`src/rtl/id_ex_stage.sv`:
```
// ID/EX pipeline register: captures decode results with write-back bypass,
// inserts bubbles on load-use hazards or flush, and counts hazard bubbles.
module id_ex_stage #(
    parameter int data_width   = 32,
    parameter int select_width = 5,
    parameter int count_width  = 16
) (
    input  logic                    clk,
    input  logic                    rst,
    input  logic                    stall,
    input  logic                    flush,
    input  logic                    id_valid,
    input  logic [select_width-1:0] id_read_sel_1,
    input  logic [select_width-1:0] id_read_sel_2,
    input  logic [data_width-1:0]   id_read_data_1,
    input  logic [data_width-1:0]   id_read_data_2,
    input  logic [data_width-1:0]   id_imm,
    input  logic [select_width-1:0] id_write_address,
    input  logic                    id_reg_write,
    input  logic                    id_mem_read,
    input  logic                    id_mem_write,
    input  logic                    id_alu_src,
    input  logic [3:0]              id_alu_op,
    input  logic                    wb_reg_write,
    input  logic [select_width-1:0] wb_write_address,
    input  logic [data_width-1:0]   wb_write_data,
    output logic                    ex_valid,
    output logic [data_width-1:0]   ex_read_data_1,
    output logic [data_width-1:0]   ex_read_data_2,
    output logic [data_width-1:0]   ex_imm,
    output logic [select_width-1:0] ex_read_sel_1,
    output logic [select_width-1:0] ex_read_sel_2,
    output logic [select_width-1:0] ex_write_address,
    output logic                    ex_reg_write,
    output logic                    ex_mem_read,
    output logic                    ex_mem_write,
    output logic                    ex_alu_src,
    output logic [3:0]              ex_alu_op,
    output logic                    load_use_stall,
    output logic [count_width-1:0]  bubble_count
);

    logic [data_width-1:0] byp_data_1;
    logic [data_width-1:0] byp_data_2;
    logic                  load_en;
    logic                  bubble;
    logic                  take;

    // Register file writes land at the clock edge, so a same-cycle read sees stale data.
    always_comb begin
        byp_data_1 = id_read_data_1;
        byp_data_2 = id_read_data_2;
        if (wb_reg_write && id_read_sel_1 != '0 && wb_write_address == id_read_sel_1)
            byp_data_1 = wb_write_data;
        if (wb_reg_write && id_read_sel_2 != '0 && wb_write_address == id_read_sel_2)
            byp_data_2 = wb_write_data;
    end

    assign load_use_stall = id_valid & ex_valid & ex_mem_read & (ex_write_address != '0) &
                            ((ex_write_address == id_read_sel_1) |
                             (ex_write_address == id_read_sel_2));

    // flush overrides stall; stall masks the hazard bubble
    assign load_en = flush | ~stall;
    assign bubble  = flush | load_use_stall;
    assign take    = ~bubble & id_valid;

    always_ff @(posedge clk) begin
        if (rst) begin
            ex_valid         <= 1'b0;
            ex_read_data_1   <= '0;
            ex_read_data_2   <= '0;
            ex_imm           <= '0;
            ex_read_sel_1    <= '0;
            ex_read_sel_2    <= '0;
            ex_write_address <= '0;
            ex_reg_write     <= 1'b0;
            ex_mem_read      <= 1'b0;
            ex_mem_write     <= 1'b0;
            ex_alu_src       <= 1'b0;
            ex_alu_op        <= '0;
            bubble_count     <= '0;
        end else if (load_en) begin
            ex_valid         <= take;
            ex_read_data_1   <= bubble ? '0 : byp_data_1;
            ex_read_data_2   <= bubble ? '0 : byp_data_2;
            ex_imm           <= bubble ? '0 : id_imm;
            ex_read_sel_1    <= bubble ? '0 : id_read_sel_1;
            ex_read_sel_2    <= bubble ? '0 : id_read_sel_2;
            ex_write_address <= bubble ? '0 : id_write_address;
            ex_reg_write     <= take & id_reg_write;
            ex_mem_read      <= take & id_mem_read;
            ex_mem_write     <= take & id_mem_write;
            ex_alu_src       <= take & id_alu_src;
            ex_alu_op        <= take ? id_alu_op : 4'd0;
            // only hazard bubbles are counted, not flushes
            if (!flush && load_use_stall && bubble_count != '1)
                bubble_count <= bubble_count + count_width'(1);
        end
    end

endmodule

```
`config.mk`:
```
export PLATFORM = asap7
export DESIGN_NAME = id_ex_stage
export DESIGN_NICKNAME = d
export VERILOG_FILES = /design/src/rtl/id_ex_stage.sv
export SDC_FILE = /design/constraint.sdc
export NUM_CORES = 1
export LEC_CHECK = 0
export BUFFER_PORTS_ARGS = -buffer_cell BUFx2_ASAP7_75t_R
export CAP_MARGIN = 20
export CORE_MARGIN = 1.2
export CORE_UTILIZATION = 55
export CORNER = WC
export CTS_BUF_LIST = BUFx8_ASAP7_75t_R
export DETAILED_ROUTE_END_ITERATION = 12
export GPL_ROUTABILITY_DRIVEN = 1
export HOLD_SLACK_MARGIN = 8.0
export PLACE_DENSITY = 0.95
export SETUP_SLACK_MARGIN = 40.0
export SYNTH_ARGS = -nofsm -noshare
export SYNTH_HDL_FRONTEND = slang
export SYNTH_SLANG_ARGS = --single-unit
export TNS_END_PERCENT = 20
```
`constraint.sdc`:
```
# times in ps, capacitances in fF
create_clock -name clk -period 930 [get_ports clk]
set_clock_uncertainty 10 [all_clocks]
set_input_delay 186 -clock clk [delete_from_list [all_inputs] [get_ports clk]]
set_output_delay 186 -clock clk [all_outputs]
set_load 1 [all_outputs]
```
==> metrics.md <==
| Metric | Value |
|---|---|
| Outcome | `complete, but fails checks` |
| Failing checks | `max-slew violations` |
| Crit-path max cell delay | `~71 ps` |
| Synth Flop Type | `DFFHQNx1` |
| Top cell type's share of synthesized area | `0.424` |
| End point of the critical path | `load_use_stall` |
| Mapped Cells | `699` |
| Routed len/inst | `around 2.3 um` |
| Critical path's top delay family | `buffers and inverters` |
| Worst Path Buf+Inv | `3` |
| Final TNS setup | `0 ps` |
| R2R Path End | `ex_imm[23]$_SDFFE_PP0P_` |
| Max H-tree Level | `4` |
| Register area share after synthesis | `0.424` |
| Syn Nets | `about 860` |
| DRT Pass-1 Iters | `4` |
| Final Setup Violations | `0` |
| FFs w/ async S/R, synth | `0` |
| Total CTS buffers | `17` |
| Clk Latency, worst-skew pair | `between 80 and 90 ps` |
| Share of cells above drive strength 1 | `0.511` |
| Clk buf depth | `2` |
| Initial Utilization | `0.568` |
| Worst Path Required | `around 730 ps` |
| Root Driver | `BUFx8` |
| Total power | `roughly 0.00030 W` |
| Crit-path max FO | `6` |
| Io pins | `~300` |
| Non-Filler Instances | `~1,100` |
| Vias | `roughly 7,800` |
| Clock Power Share | `0.385` |
| Reg2reg setup slack | `roughly 310 ps` |
| Utilization after layout | `0.720` |
| Min Tclk post-route | `656 ps` |
| IO buf count | `between 200 and 300` |
| Cts hold-fix bufs | `0` |
| Cell taking the most area after synthesis | `DFFHQNx1` |
| Largest net degree at the start of global routing | `around 120` |
| GRT overflow | `0` |
| Tcrit/Tclk final | `0.706` |
| First-pass GRT wire length | `3820 um` |
| Max Freq | `approximately 1500 MHz` |
| Cell count after placement | `1,034` |
| Max-cap violations | `0` |
| Die Wd | `15.4 um` |
| Slew Limit Fails | `143` |
| Crit-path slowest cell | `OR5x1` |
| Commonest cells post-synth | `INVx1, DFFHQNx1, AO22x2` |
| Antenna diodes | `0` |
| Total track usage | `0.125` |
| Synth top area cells | `DFFHQNx1, AO22x2, INVx1` |
| Crit path cell chain | `BUFx2 > XNOR2x2 > OR5x1 > AO21x1 > INVx2 > BUFx2` |
| Most frequent CP cell | `BUFx2` |
| Num rows | `47` |
| DRC errors left | `0` |
| RR Startpoint | `ex_write_address[3]$_SDFFE_PP0P_` |
| Worst Setup Start Kind | `input port` |
| Post-CTS Setup Repair Bufs | `0` |
| Clock-pin slew on the worst setup and hold paths | `24 ps` |
| Most instantiated library cell after synthesis | `INVx1` |
| Crit path launch | `id_read_sel_2[1]` |
| GP Congestion | `approximately 0.57` |
| Core footprint | `164 um2` |
| Post-layout nets | `about 1,100` |
| Cell Pwr Density | `between 2000 and 3000 nW/um2` |
| Post-DP HPWL | `around 1900 um` |
| Slew @ Worst Pin | `between 300 and 400 ps` |
| Die area | `238 um2` |
| RSZ-0062 raised after global routing | `false` |
| Vert. Die Dim | `roughly 15 um` |
| Worst Setup End Kind | `output pin` |
| Stages on the worst setup path | `6` |
| Internal Power | `about 0.00022 W` |
| CTS Sinks | `around 140` |
| CP Class | `input port to output pin` |
| Vias in the first global route | `7,199` |
| Layout Cell Area excl Fill | `around 120 um2` |
| Area growth syn-to-layout | `26.7%` |
| DR iter-0 viols | `approximately 190` |
| Yosys warns | `1` |
| Vias per Instance | `between 7 and 8` |
| HP Class | `flop to flop` |
| Worst r2r path cells | `6` |
| Logic gate share of total power | `0.139` |
| Maximum vdd drop | `1.02 mV` |
| P_leak | `about 1500 nW` |
| Placed cell area | `roughly 110 um2` |
| Post-Syn Area | `approximately 93 um2` |
| Post-CTS sizing | `0` |
| Headroom to the max-slew limit | `-0.231` |
| Final hold violation count | `0` |
| Synthesis-stage register bit count | `about 140` |
| CTS tree | `built` |
| Net switching power | `0.0000796 W` |
| Arr. time, crit path | `approximately 460 ps` |
| Net Sw Frac | `0.265` |
| Routed wire length | `about 2500 um` |
| Reg power frac | `0.475` |
| Avg Inst Size Synth | `approximately 0.13 um2` |
| Final ANT Viol Nets | `0` |
| Synth cell types | `29` |
==> power by group through the flow <==
stage          logic [W]  registers, W  clock network, W
2_1_floorplan  0.0000257      0.000147                 0
3_3_place_gp   0.0000409      0.000148                 0
3_5_place_dp   0.0000414      0.000148                 0
4_1_cts        0.0000416      0.000143          0.000116
5_1_grt        0.0000436      0.000143          0.000121
6_report       0.0000419      0.000143          0.000116
==> worst min path at each step <==
stage / startpoint / endpoint / slack [ps] / cells after the start
after global routing: bubble_count[7]$_SDFFE_PP0P_ / bubble_count[7]$_SDFFE_PP0P_ / 80 / 1
after floorplan: bubble_count[7]$_SDFFE_PP0P_ / bubble_count[7]$_SDFFE_PP0P_ / 69 / 1
after CTS: bubble_count[15]$_SDFFE_PP0P_ / bubble_count[15]$_SDFFE_PP0P_ / 76 / 1
after global placement: bubble_count[15]$_SDFFE_PP0P_ / bubble_count[15]$_SDFFE_PP0P_ / 74 / 1
final: bubble_count[15]$_SDFFE_PP0P_ / bubble_count[15]$_SDFFE_PP0P_ / 75 / 1
after detailed placement: bubble_count[15]$_SDFFE_PP0P_ / bubble_count[15]$_SDFFE_PP0P_ / 75 / 1
==> cell type report <==
| type | count | area (um2) |
|---|---|---|
| clock buffers | 17 | 2.97 |
| clock inverters | 15 | 2.08 |
| fillers | 760 | 46.1 |
| inverters | 146 | 6.40 |
| multi-input cells | 353 | 42.2 |
| flip-flops and latches | 136 | 39.7 |
| well taps | 94 | 2.74 |
| repair buffers | 305 | 22.4 |
==> state kept, by name (all words and copies together), names as in the netlist, 4 cells and up <==
| name | count |
|---|---|
| ex_read_sel_2 | 5 |
| ex_alu_op | 4 |
| ex_imm | 32 |
| ex_read_data_2 | 32 |
| ex_write_address | 5 |
| ex_read_data_1 | 32 |
| bubble_count | 16 |
| ex_read_sel_1 | 5 |
==> through the flow <==
step	worst slack (ps)	hold WS, ps
floorplan	299	69.5
global placement	251	74.3
detailed placement	246	74.8
CTS	273	75.8
global route	264	80.1
finish	274	75.0
==> cells by family (layout without fill, tap and decap cells) <==
kind of cell,Yosys count,after routing,share of synthesized area
buffers and inverters,210,483,0.124
xor gates and xnor gates,18,18,0.0311
AOI/OAI and AO/OA,213,213,0.292
and+or+nand+nor,122,122,0.129
DFF,136,136,0.424
==> layout by cell type, fill, tap and decap left out, drive strengths merged <==
| master | n |
|---|---|
| BUF | 322 |
| INV | 158 |
| AO22 | 144 |
| DFFHQN | 136 |
| AO21 | 48 |
| AND4 | 41 |
| AND2 | 35 |
| XNOR2 | 18 |
| AND3 | 15 |
| AO32 | 8 |
| OR4 | 7 |
| NAND3 | 6 |
| NAND2 | 5 |
| OR5 | 4 |
| NOR2 | 4 |
| AOI21 | 4 |
| AND5 | 3 |
| OA211 | 3 |
| CKINVDC | 3 |
| OA21 | 2 |
| OR3 | 2 |
| AOI211 | 2 |
| AOI22 | 1 |
| OA221 | 1 |
==> worst reg2reg max path, stage by stage, from the launching register on <==
cell and delay (ps):
DFFHQNx1 104, XNOR2x2 67, OR5x1 73, AO21x1 53, AND3x1 36, BUFx5 64, AO22x2 200
==> routing by layer <==
metal  GRT usage  vias to the layer above  wire length [um]
M5        0.0593                        2               179
M6             0                        0                 1
M3         0.226                      718              1070
M2         0.270                     3938               840
M4        0.0596                      185               397
M1             -                     2938                 -
M7             0                        -                 0
Note: power is estimated with default switching activity, not from simulation.
